**src/rtl/cu_cache_response_collector.sv**
```systemverilog
// cu_cache_response_collector: pairs in-order cache responses with tracked commands.
// Optional CACHE_RESP_LATENCY_STATS_EN adds per-run latency stats (lat_max, lat_sum).
module cu_cache_response_collector #(
  parameter int TRK_DEPTH = 16,
  parameter int DATA_W    = 64,
  parameter int TAG_W     = 8,
  parameter int CNT_W     = 32,
  localparam int PW       = $clog2(TRK_DEPTH) + 1
) (
  input  logic              ap_clk,
  input  logic              ap_rst_n,
  input  logic              start,
  input  logic [CNT_W-1:0]  expected_count,
  input  logic              cmd_valid,
  output logic              cmd_ready,
  input  logic [TAG_W-1:0]  cmd_tag,
  input  logic              cmd_is_read,
  input  logic              cache_resp_valid,
  output logic              cache_resp_ready,
  input  logic [DATA_W-1:0] cache_resp_data,
  output logic              resp_out_valid,
  input  logic              resp_out_ready,
  output logic [TAG_W-1:0]  resp_out_tag,
  output logic              resp_out_is_read,
  output logic [DATA_W-1:0] resp_out_data,
  output logic [PW-1:0]     pending_count,
  output logic              done
`ifdef CACHE_RESP_LATENCY_STATS_EN
  ,
  output logic [15:0]       lat_max,
  output logic [31:0]       lat_sum
`endif
);

  localparam int AW = PW - 1;

  typedef enum logic [1:0] {
    S_IDLE,
    S_RUN,
    S_DONE
  } state_t;

  typedef struct packed {
    logic [TAG_W-1:0] tag;
    logic             is_read;
`ifdef CACHE_RESP_LATENCY_STATS_EN
    logic [15:0]      stamp;
`endif
  } trk_t;

  state_t state, state_n;

  logic [CNT_W-1:0] expected_q;
  logic [CNT_W-1:0] issued;
  logic [CNT_W-1:0] completed;

  logic [PW-1:0] wr_ptr, rd_ptr;
  trk_t          mem [TRK_DEPTH];
  trk_t          head;
  trk_t          push_ent;

  logic run, full, empty;
  logic push, pop, out_hs, last_resp, start_acc;

  assign run           = (state == S_RUN);
  assign pending_count = wr_ptr - rd_ptr;
  assign full          = (pending_count == PW'(TRK_DEPTH));
  assign empty         = (wr_ptr == rd_ptr);
  assign head          = mem[rd_ptr[AW-1:0]];

  assign cmd_ready        = run & ~full & (issued < expected_q);
  assign cache_resp_ready = run & ~empty &
                            (~resp_out_valid | resp_out_ready);

  assign push      = cmd_valid & cmd_ready;
  assign pop       = cache_resp_valid & cache_resp_ready;
  assign out_hs    = resp_out_valid & resp_out_ready;
  assign last_resp = (completed == expected_q - CNT_W'(1));
  assign start_acc = start & (state != S_RUN);
  assign done      = (state == S_DONE);

  always_comb begin
    state_n = state;
    unique case (state)
      S_IDLE, S_DONE: begin
        if (start) begin
          state_n = (expected_count == '0) ? S_DONE : S_RUN;
        end
      end
      S_RUN: begin
        if (out_hs && last_resp) state_n = S_DONE;
      end
      default: state_n = S_IDLE;
    endcase
  end

  always_ff @(posedge ap_clk or negedge ap_rst_n) begin
    if (!ap_rst_n) begin
      state      <= S_IDLE;
      expected_q <= '0;
      issued     <= '0;
      completed  <= '0;
    end else begin
      state <= state_n;
      if (start_acc) begin
        expected_q <= expected_count;
        issued     <= '0;
        completed  <= '0;
      end else begin
        if (push)   issued    <= issued + CNT_W'(1);
        if (out_hs) completed <= completed + CNT_W'(1);
      end
    end
  end

`ifdef CACHE_RESP_LATENCY_STATS_EN
  logic [15:0] cyc;
  logic [15:0] lat;

  assign lat = cyc - head.stamp;

  always_ff @(posedge ap_clk or negedge ap_rst_n) begin
    if (!ap_rst_n) begin
      cyc     <= '0;
      lat_max <= '0;
      lat_sum <= '0;
    end else begin
      cyc <= cyc + 16'd1;
      if (start_acc) begin
        lat_max <= '0;
        lat_sum <= '0;
      end else if (pop) begin
        if (lat > lat_max) lat_max <= lat;
        lat_sum <= lat_sum + 32'(lat);
      end
    end
  end
`endif

  always_comb begin
    push_ent         = '0;
    push_ent.tag     = cmd_tag;
    push_ent.is_read = cmd_is_read;
`ifdef CACHE_RESP_LATENCY_STATS_EN
    push_ent.stamp   = cyc;
`endif
  end

  // Storage has no reset; only pointer state defines occupancy.
  always_ff @(posedge ap_clk) begin
    if (push) mem[wr_ptr[AW-1:0]] <= push_ent;
  end

  always_ff @(posedge ap_clk or negedge ap_rst_n) begin
    if (!ap_rst_n) begin
      wr_ptr <= '0;
      rd_ptr <= '0;
    end else begin
      if (push) wr_ptr <= wr_ptr + PW'(1);
      if (pop)  rd_ptr <= rd_ptr + PW'(1);
    end
  end

  always_ff @(posedge ap_clk or negedge ap_rst_n) begin
    if (!ap_rst_n) begin
      resp_out_valid   <= 1'b0;
      resp_out_tag     <= '0;
      resp_out_is_read <= 1'b0;
      resp_out_data    <= '0;
    end else if (pop) begin
      resp_out_valid   <= 1'b1;
      resp_out_tag     <= head.tag;
      resp_out_is_read <= head.is_read;
      resp_out_data    <= head.is_read ? cache_resp_data : '0;
    end else if (resp_out_ready) begin
      resp_out_valid   <= 1'b0;
    end
  end

endmodule
```
**config.mk**
```make
export PLATFORM = ihp-sg13g2
export DESIGN_NAME = cu_cache_response_collector
export DESIGN_NICKNAME = d
export VERILOG_FILES = /design/src/rtl/cu_cache_response_collector.sv
export SDC_FILE = /design/constraint.sdc
export NUM_CORES = 1
export LEC_CHECK = 0
export BUFFER_PORTS_ARGS = -buffer_cell sg13g2_buf_2
export CORE_ASPECT_RATIO = 1.75
export CORE_MARGIN = 18
export CORE_UTILIZATION = 30
export CTS_CLUSTER_DIAMETER = 80
export DETAILED_ROUTE_END_ITERATION = 8
export GPL_ROUTABILITY_DRIVEN = 0
export PLACE_DENSITY = 0.58
export SYNTH_ARGS = -nofsm -noshare
export SYNTH_HDL_FRONTEND = slang
export SYNTH_SLANG_ARGS = --single-unit
```
**constraint.sdc**
```tcl
create_clock -name ap_clk -period 1.92 [get_ports ap_clk]
set_input_delay 0.192 -clock ap_clk [delete_from_list [all_inputs] [get_ports ap_clk]]
set_output_delay 0.192 -clock ap_clk [all_outputs]
set_load 0.01 [all_outputs]
```
After elaboration in Yosys (flattened, before gate mapping)
Memory sizes are Yosys's and may differ from the RTL's.
Cells that the tools add are included.
{ "word_totals": {"reg_bits": 182, "ramBits": 144, "inputBits": 111, "out_inout_bits": 82, "word_cells": 59, "mem_count": 1} }
{ "classes": {"addsub": 6, "n_lt_le_gt_ge": 1, "eq_ne": 8, "mux": 13, "bitwise_logic": 12, "reduce_logical": 8} }
{ "mem_list": {"columns": ["name", "depth", "word_bits", "read_ports", "rd_clocked_by_memory_dff", "wr", "line_no", "source"], "rows": [
  ["mem", 16, 9, 1, 0, 1, "58", "trk_t mem [TRK_DEPTH];"]
]} }
{ "op_table": {"columns": ["cell", "count"], "rows": [
  ["$mux 32", 4],
  ["$add 32x1->32 const B", 2],
  ["$mux 64", 1],
  ["$eq 32x32->1", 1],
  ["$logic_not 32->1", 1],
  ["$lt 32x32->1", 1],
  ["$sub 32x1->32 const B", 1],
  ["$add 5x1->5 const B", 2],
  ["$and 1x1->1", 8],
  ["$mux 2", 3],
  ["$reduce_bool 2->1", 3],
  ["$eq 5x5->1", 1],
  ["$eq 5x5->1 const B", 1],
  ["$sub 5x5->5", 1],
  ["$mux 1", 4],
  ["$ne 2x1->1 const B", 2],
  ["$pmux 2 s2", 1],
  ["$not 1->1", 3],
  ["$eq 2x1->1 const B", 1],
  ["$eq 2x2->1 const B", 1],
  ["$logic_not 2->1", 1],
  ["$ne 2x2->1 const B", 1],
  ["$reduce_and 2->1", 1],
  ["$reduce_or 2->1", 1],
  ["2 further kinds", 2]
]} }

Logic depth before layout (Yosys ltp)
Gate-level depths: netlist of the first run.
{ "logic_depth": {"word_depth": 8, "ltp_mapped": 14, "depth_no_buf": 8} }

Worst setup path after synthesis of the first run
No wires, ideal clock.
{ "synth_timing": {"path_kind": "register to register", "start": "register expected_q[31]", "end": "memory mem[1][0] (netlist name)", "setup_ns": 0.122, "arrival_ns": 1.617, "required_ns": 1.798, "path_slack_ns": 0.180, "stages_incl_launch_ff": 15, "path_buffers": 6, "period_less_slack_ns": 1.740, "cell_sequence": "dfrbpq_1 > buf_4 > xnor2_1 > nand4_1 > or4_1 > buf_2 > nor2_1 > and4_1 > buf_1 > a221oi_1 > buf_4 > buf_8 > nand3_1 > buf_4 > mux2_1"} }
{ "synth_via": {"elab_chain_cells": 5} }
{ "synth_rtl": {"columns": ["element", "line_no", "source"], "rows": [
  ["start, declared", "53", "logic [CNT_W-1:0] expected_q;"],
  ["start signal, assigned", "106", "expected_q <= expected_count;"],
  ["$lt 32x32->1", "71", "assign cmd_ready = run & ~full & (issued < expected_q);"],
  ["$and 1x1->1", "71", null],
  ["$and 1x1->1", "75", "assign push = cmd_valid & cmd_ready;"],
  ["$mux 1", "151", "if (push) mem[wr_ptr[AW-1:0]] <= push_ent;"],
  ["$mux 1 (implied by the code)", "151", null],
  ["end, declared", "58", null]
]} }
Every way passes these cells.

Worst setup path after layout of the first run
{ "layout_timing": {"start": "register issued[13]", "end": "register issued[25]"} }
{ "layout_via": {"elab_chain_cells": 4, "elab_cells_between_ends": 7, "cone_classes": "add/sub (1); order compare (1); mux (2); bitwise (2); reduce/logical (1)"} }
{ "layout_rtl": {"columns": ["element", "line_no", "source"], "rows": [
  ["start, declared", "54", "logic [CNT_W-1:0] issued;"],
  ["start signal, assigned", "110", "if (push) issued <= issued + CNT_W'(1);"],
  ["$lt 32x32->1", "71", null],
  ["$and 1x1->1", "71", null],
  ["$and 1x1->1", "75", null],
  ["$reduce_bool 2->1 (no source line)", null, null]
]} }
Several ways; a longest one is shown, not always the timed one. The select of a mux whose other input is x is not followed.
A chain may end at the register's enable or synchronous reset.

==> out/metrics.cfg, run 1 <==
[status]
status = complete, no violations

[worst_setup_path]
cp-end-kind = flip-flop
critPathSlowestCell = dfrbpq_1
max_stage_delay_ns = 0.23
crit_required_ns = 2.08
critPathMaxFanout = 7
start_kind = flip-flop
critPathKind = flip-flop to flip-flop
path_cells = nand2b_1, a221oi_1, o21ai_1, nand4_1, buf_4, a221oi_1, buf_2, buf_2, buf_8, buf_16, nand4_1, mux2_1
arrival_ns = 2.02

[cts]
cts_buffers = 52
htreeDepth = 3
cts_root_buffer = buf_16
cts_tree = done
clock_latency_ns = 0.28
cts.reportedPaths.clkPinSlew_ns = 0.03
clockBufferDepth = 3
clock_sinks = 326

[placement]
hpwl_um = 54600
dp_slack_ns = -0.214
place_area_um2 = 34300
dpl.cell_count = 2000
io_buffers = 192

[route]
drt_iter0_drc = 668
wire_per_inst_um = 32.2
drc_errors = 0
wl_metal3_um = 24200
drt_first_pass_iters = 4
postRouteAntennaNets = 0
wl_um = 67300
wl_metal4_um = 2220
via_count = 12800
wl_metal2_um = 40800
highest_layer = Metal4
vias_per_cell = 6.12

[die]
fp.dieW_um = 279
core-area_um2 = 103000
die-area_um2 = 129000
tap-cell-count = 0
start_util_pct = 30.2
io_pins = 193
die_h_um = 462
fp-row-count = 112

[finish]
instances_no_fill = 2090
diodes = 0
fin_area_um2 = 37700
register_area_um2 = 16000
multi_input_area_um2 = 13100
drive_gt1_share_pct = 19.7
areaGrowthSynthToFinish_pct = 21.5
layout.nets = 2193
final_cell_mix = dfrbpq_1 (300), buf_2 (232), mux2_1 (202), buf_1 (197), nand2_1 (175)
fill_cells = 6353
layout_commonest_cell = dfrbpq_1

[timing]
hold_viol = 0
period_share_pct = 97.1
drv_fanout = 0
drv_slew = 0
max_slew_margin_pct = 79.2
fmax_mhz = 536
fin_ws_ns = 0.0552
tightest_slew_ns = 0.521
skew_ns = 0.00639
finalSetupViolCount = 0
fin_crit_ns = 1.86
rsz0062_at_grt = true

[logic_synthesis]
yosysWarnings = 1
syn_area_um2 = 31100
yosysUniqueCellTypes = 37
synth_top_area_share_pct = 51.4
synthCells = 1591
synth_seq_area_share_pct = 51.4
syn_avg_cell_area_um2 = 19.5
yosys.area.top_type = dfrbpq_1
synth_ff_type = dfrbpq_1
ys_seq_elements = 326
synth_area_leaders = dfrbpq_1 (51%), mux2_1 (12%), mux4_1 (5.5%)

[power_and_ir_drop]
clkPwrFrac_pct = 23.9
leakage_nw = 4320
power_frac_seq_pct = 48.0
p_int_w = 0.0210
ir_worst_vdd_mv = 10.4
p_per_area_nw_per_um2 = 734
total_power_w = 0.0277
p_sw_w = 0.00669
p_sw_share_pct = 24.2
share_comb_of_total_power_pct = 28.2

[grt]
grt_max_degree = 9
grt_usage_pct = 6.72
grt_pass1_vias = 13000
antenna_found_initial = 0
gr-total-overflow = 0
grt_pass1_wl_um = 99400

[worst_hold_path]
hold_class = input pin to flip-flop

[job]
drv_cap = 0

cell families after synthesis:
kind of cell    after synthesis  share of synthesized area (%)
compound gates              150                           4.78
xor+xnor                     90                           4.21
buf+inv                     240                           6.85
flops                       326                           51.4
mux                         247                           17.3
other cells                   1                         0.0234
simple gates                537                           15.4
state kept, by name (all words and copies together) (netlist names):
name              flops
rd_ptr                5
resp_out_valid        1
wr_ptr                5
resp_out_is_read      1
resp_out_data        64
state                 2
resp_out_tag          8
mem                 144
completed            32
expected_q           32
issued               32
worst max-delay path, delay by kind of cell (launching register included):
family	cells	cell delay, ns
and+or+nand+nor	3	0.46
DFF	1	0.23
muxes	1	0.18
AOI/OAI and AO/OA	3	0.37
buffers and inverters	5	0.52
cell type report:
class                   instances  area share [%]
flip-flops and latches        326            42.5
multi-input cells            1024            34.7
repair buffers                487            12.2
clock buffers                  59            7.10
tie cells                     144            2.77
inverters                      47           0.688
clock inverters                 3          0.0625
per-stage QoR:
stage | utilization, % | hold slack (ns) | setup TNS (ns)
4_1_cts | 36.1 | 0.000530 | 0
5_1_grt | 36.7 | 0.00474 | -3.59
3_3_place_gp | 33.3 | 0.272 | -13.24
6_report | 36.7 | 0.0859 | 0
2_1_floorplan | - | 0.266 | 0
3_5_place_dp | 33.4 | 0.276 | -20.19
worst paths after layout:
path	start	to	slack, ns	depth (start not counted)
worst max register to register	issued[13]	issued[25]	0.06	12
max in group asynchronous	ap_rst_n	completed[8]	1.00	4
worst min-delay path	cache_resp_data[3]	resp_out_data[3]	0.09	3
min in group asynchronous	ap_rst_n	issued[3]	0.23	1
worst min register to register	resp_out_data[0]	resp_out_data[0]	0.28	2
worst max-delay path	issued[13]	issued[25]	0.06	12
synth_stat cells, types with 20 or more instances:
master and instances:
dfrbpq_1 326, mux2_1 202, nand2_1 176, o21ai_1 102, buf_1 101, nor2_1 86
buf_2 57, nand3_1 51, xnor2_1 51, inv_1 47, mux4_1 45, xor2_1 39
nand4_1 37, nor2b_1 30, nand2b_1 29, and2_1 28, buf_4 25, nor4_1 22
nor3_1 20
power by group through the flow:
stage / combinational (W) / sequential (W) / clock [W]
final: 0.00780 / 0.0133 / 0.00662
after global routing: 0.00851 / 0.0135 / 0.00696
after CTS: 0.00765 / 0.0133 / 0.00668
after detailed placement: 0.00753 / 0.0134 / 0
after global placement: 0.00742 / 0.0133 / 0
after floorplan: 0.00532 / 0.0129 / 0
layer usage:
| metal | GRT usage, % | up-vias |
|---|---|---|
| Metal1 | - | 6619 |
| Metal2 | 19.0 | 5915 |
| Metal3 | 8.64 | 255 |
| Metal4 | 0.215 | 0 |
| Metal5 | 0 | - |
repair_timing:
| item | 4_1_cts | 5_1_grt |
|---|---|---|
| resized for setup | 17 | 84 |
| setup buffers | 13 | 18 |
| hold buffers | 0 | 0 |
| endpoints found under the setup margin | 223 | 225 |
| pin swaps | 16 | 34 |
No activity file was read; power rests on OpenSTA's default activity.
==> run 2: changes to the inputs <==
CORE_MARGIN = not set   (was 18)
RECOVER_POWER = 25   (was not set)
==> run 2 against run 1 <==
Against the previous run:
- the flow now finishes with violations (setup timing)
- final cell count down 0.62%
- total power shrank 0.46%
- combinational power rose by 0.8%
- routed wire length grew 1.6%
- hold slack got worse by 0.0065 ns
- fmax is 4.4% lower
- clock skew grew 0.0013 ns
- critical path depth up 1
- die area is 0.57% lower
==> out/metrics.cfg, run 2 (synthesis gave the netlist of run 1 again) <==
[status]
status = complete, but fails checks  ; was complete, no violations
violations = setup timing

[route]
postRouteAntennaNets = 0  ; unchanged
drc_errors = 0  ; unchanged
drt_iter0_drc = 754  ; was 668
wl_um = 68400  ; was 67300 µm
drt_first_pass_iters = 5  ; was 4
wire_per_inst_um = 32.9  ; was 32.2 µm
via_count = 13000  ; was 12800
vias_per_cell = 6.24  ; was 6.12

[worst_setup_path]
max_stage_delay_ns = 0.24  ; was 0.23 ns
cp-end-kind = flip-flop  ; unchanged
critPathMaxFanout = 8  ; was 7
timing.critical_path.buf_inv = 5  ; unchanged
start_kind = flip-flop  ; unchanged
crit_required_ns = 2.08  ; about the same
critPathSlowestCell = dfrbpq_1  ; unchanged
arrival_ns = 2.11  ; was 2.02 ns
cp_top_family = simple AND/OR/NAND/NOR gates  ; was buffers and inverters
path_cells = nor2b_1, nor4_1, a221oi_1, o21ai_1, or4_1, a221oi_1, buf_2, buf_8, buf_1, nand4_1, buf_2, buf_8, mux2_1  ; was nand2b_1, a221oi_1, o21ai_1, nand4_1, buf_4, a221oi_1, buf_2, buf_2, buf_8, buf_16, nand4_1, mux2_1
critPathKind = flip-flop to flip-flop  ; unchanged

[cts]
cts.reportedPaths.clkPinSlew_ns = 0.02  ; was 0.03 ns
clockBufferDepth = 3  ; unchanged
cts_root_buffer = buf_16  ; unchanged
clock_latency_ns = 0.28  ; about the same
clock_sinks = 326  ; unchanged
cts_buffers = 50  ; was 52
htreeDepth = 3  ; unchanged
cts_tree = done  ; unchanged

[grt]
antenna_found_initial = 0  ; unchanged
grt_max_degree = 9  ; unchanged
grt_pass1_vias = 12900  ; was 13000
grt_usage_pct = 6.83  ; was 6.72%
gr-total-overflow = 0  ; unchanged
grt_pass1_wl_um = 99200  ; was 99400 µm

[finish]
final_cell_mix = dfrbpq_1 (309), buf_2 (219), mux2_1 (202), buf_1 (186), nand2_1 (173)  ; was dfrbpq_1 (300), buf_2 (232), mux2_1 (202), buf_1 (197), nand2_1 (175)
layout.nets = 2182  ; was 2193
diodes = 0  ; unchanged
drive_gt1_share_pct = 18.6  ; was 19.7%
layout_commonest_cell = dfrbpq_1  ; unchanged
areaGrowthSynthToFinish_pct = 21.3  ; was 21.5%
register_area_um2 = 16000  ; about the same
largest_reg_flops = 144  ; unchanged
multi_input_area_um2 = 13000  ; was 13100 µm²
fill_cells = 6354  ; was 6353

[job]
drv_cap = 0  ; unchanged

[timing]
max_slew_margin_pct = 86.8  ; was 79.2%
finalSetupViolCount = 10  ; was 0
drv_fanout = 0  ; unchanged
rsz0062_at_grt = true  ; unchanged
skew_ns = 0.00770  ; was 0.00639 ns
drv_slew = 0  ; unchanged
fin_crit_ns = 1.95  ; was 1.86 ns
fmax_mhz = 513  ; was 536 MHz
tightest_slew_ns = 0.331  ; was 0.521 ns
hold_viol = 0  ; unchanged
fin_ws_ns = -0.0298  ; was 0.0552 ns
period_share_pct = 102  ; was 97.1%

[power_and_ir_drop]
power_frac_seq_pct = 48.0  ; about the same
clkPwrFrac_pct = 23.5  ; was 23.9%
p_per_area_nw_per_um2 = 732  ; was 734 nW/µm²
ir_worst_vdd_mv = 11.4  ; was 10.4 mV
leakage_nw = 4330  ; was 4320 nW
share_comb_of_total_power_pct = 28.5  ; was 28.2%
total_power_w = 0.0276  ; was 0.0277 W
p_int_w = 0.0209  ; was 0.0210 W
p_sw_share_pct = 24.3  ; was 24.2%
p_sw_w = 0.00669  ; about the same

[placement]
io_buffers = 192  ; unchanged
hpwl_um = 55100  ; was 54600 µm
dp_slack_ns = -0.270  ; was -0.214 ns

[die]
die-area_um2 = 128000  ; was 129000 µm²
io_pins = 193  ; unchanged
fp-row-count = 112  ; unchanged
die_h_um = 461  ; was 462 µm
fp.dieW_um = 278  ; was 279 µm
core-area_um2 = 103000  ; unchanged
tap-cell-count = 0  ; unchanged
start_util_pct = 30.2  ; unchanged

[worst_hold_path]
hold_class = input pin to flip-flop  ; unchanged

==> run 2: cell count changes in the layout (fill, tap and decap cells not counted), sizes merged <==
cell / delta
inv: -2
buf: -18
dlygate4sd3: +7
==> run 2: per-stage QoR <==
stage                     area (µm²)  util [%]  TNS [ns]  hold WS [ns]  instances
after floorplan                32100         -         0         0.266       1734
after global routing           37700      36.6    -18.50     0.0000461       2077
after global placement         34200      33.3    -26.20         0.271       1988
after detailed placement       34200      33.3    -27.80         0.275       1988
final                          37700      36.6    -0.152        0.0794       2077
after CTS                      37000      36.0    -0.519       0.00756       2056
==> run 2: worst register-to-register path, stage by stage, from the launching register on <==
cell and delay [ns]:
dfrbpq_1 0.24, nor2b_1 0.16, nor4_1 0.07, a221oi_1 0.15
o21ai_1 0.14, or4_1 0.21, a221oi_1 0.09, buf_2 0.13
buf_8 0.09, buf_1 0.06, nand4_1 0.15, buf_2 0.12
buf_8 0.08, mux2_1 0.13
==> run 2: layout make-up <==
cell class	count	area share, %
Clock buffer	57	6.87
Inverter	47	0.689
Clock inverter	1	0.0193
Sequential cell	326	42.5
Tie cell	144	2.78
Multi-Input combinational cell	1024	34.6
Timing Repair Buffer	478	12.6
==> run 2: what timing repair did <==
item                                   in CTS  in global routing
resized for setup                          23                 70
endpoints found under the hold margin       0                  7
hold buffers                                0                  7
setup endpoints to repair                 188                247
pin swaps                                  12                 29
setup buffers                              11                 15
==> run 2: worst paths after layout <==
kind                               startpoint                 to  slack, ns  cells after the start
setup / recovery               expected_q[28]         mem[14][1]      -0.03                     13
setup reg to reg               expected_q[28]         mem[14][1]      -0.03                     13
min in group asynchronous            ap_rst_n     resp_out_valid       0.30                      1
hold reg to reg             resp_out_data[41]  resp_out_data[41]       0.28                      2
hold / removal             cache_resp_data[7]   resp_out_data[7]       0.08                      3
max in group asynchronous            ap_rst_n  resp_out_data[57]       0.64                      5
==> run 2: power by group through the flow <==
stage / Sequential, W / Combinational, W / Clock (W)
after floorplan: 0.0129 / 0.00532 / 0
after global placement: 0.0132 / 0.00753 / 0
after detailed placement: 0.0133 / 0.00762 / 0
after CTS: 0.0132 / 0.00773 / 0.00654
after global routing: 0.0134 / 0.00859 / 0.00679
final: 0.0132 / 0.00786 / 0.00647
==> run 2: per-layer routing <==
metal / routed length [µm] / part of all wire, % / GRT usage, %
Metal5: 0 / 0 / 0
Metal4: 2790 / 4.1 / 0.277
Metal3: 24400 / 36 / 8.75
Metal2: 41200 / 60 / 19.4
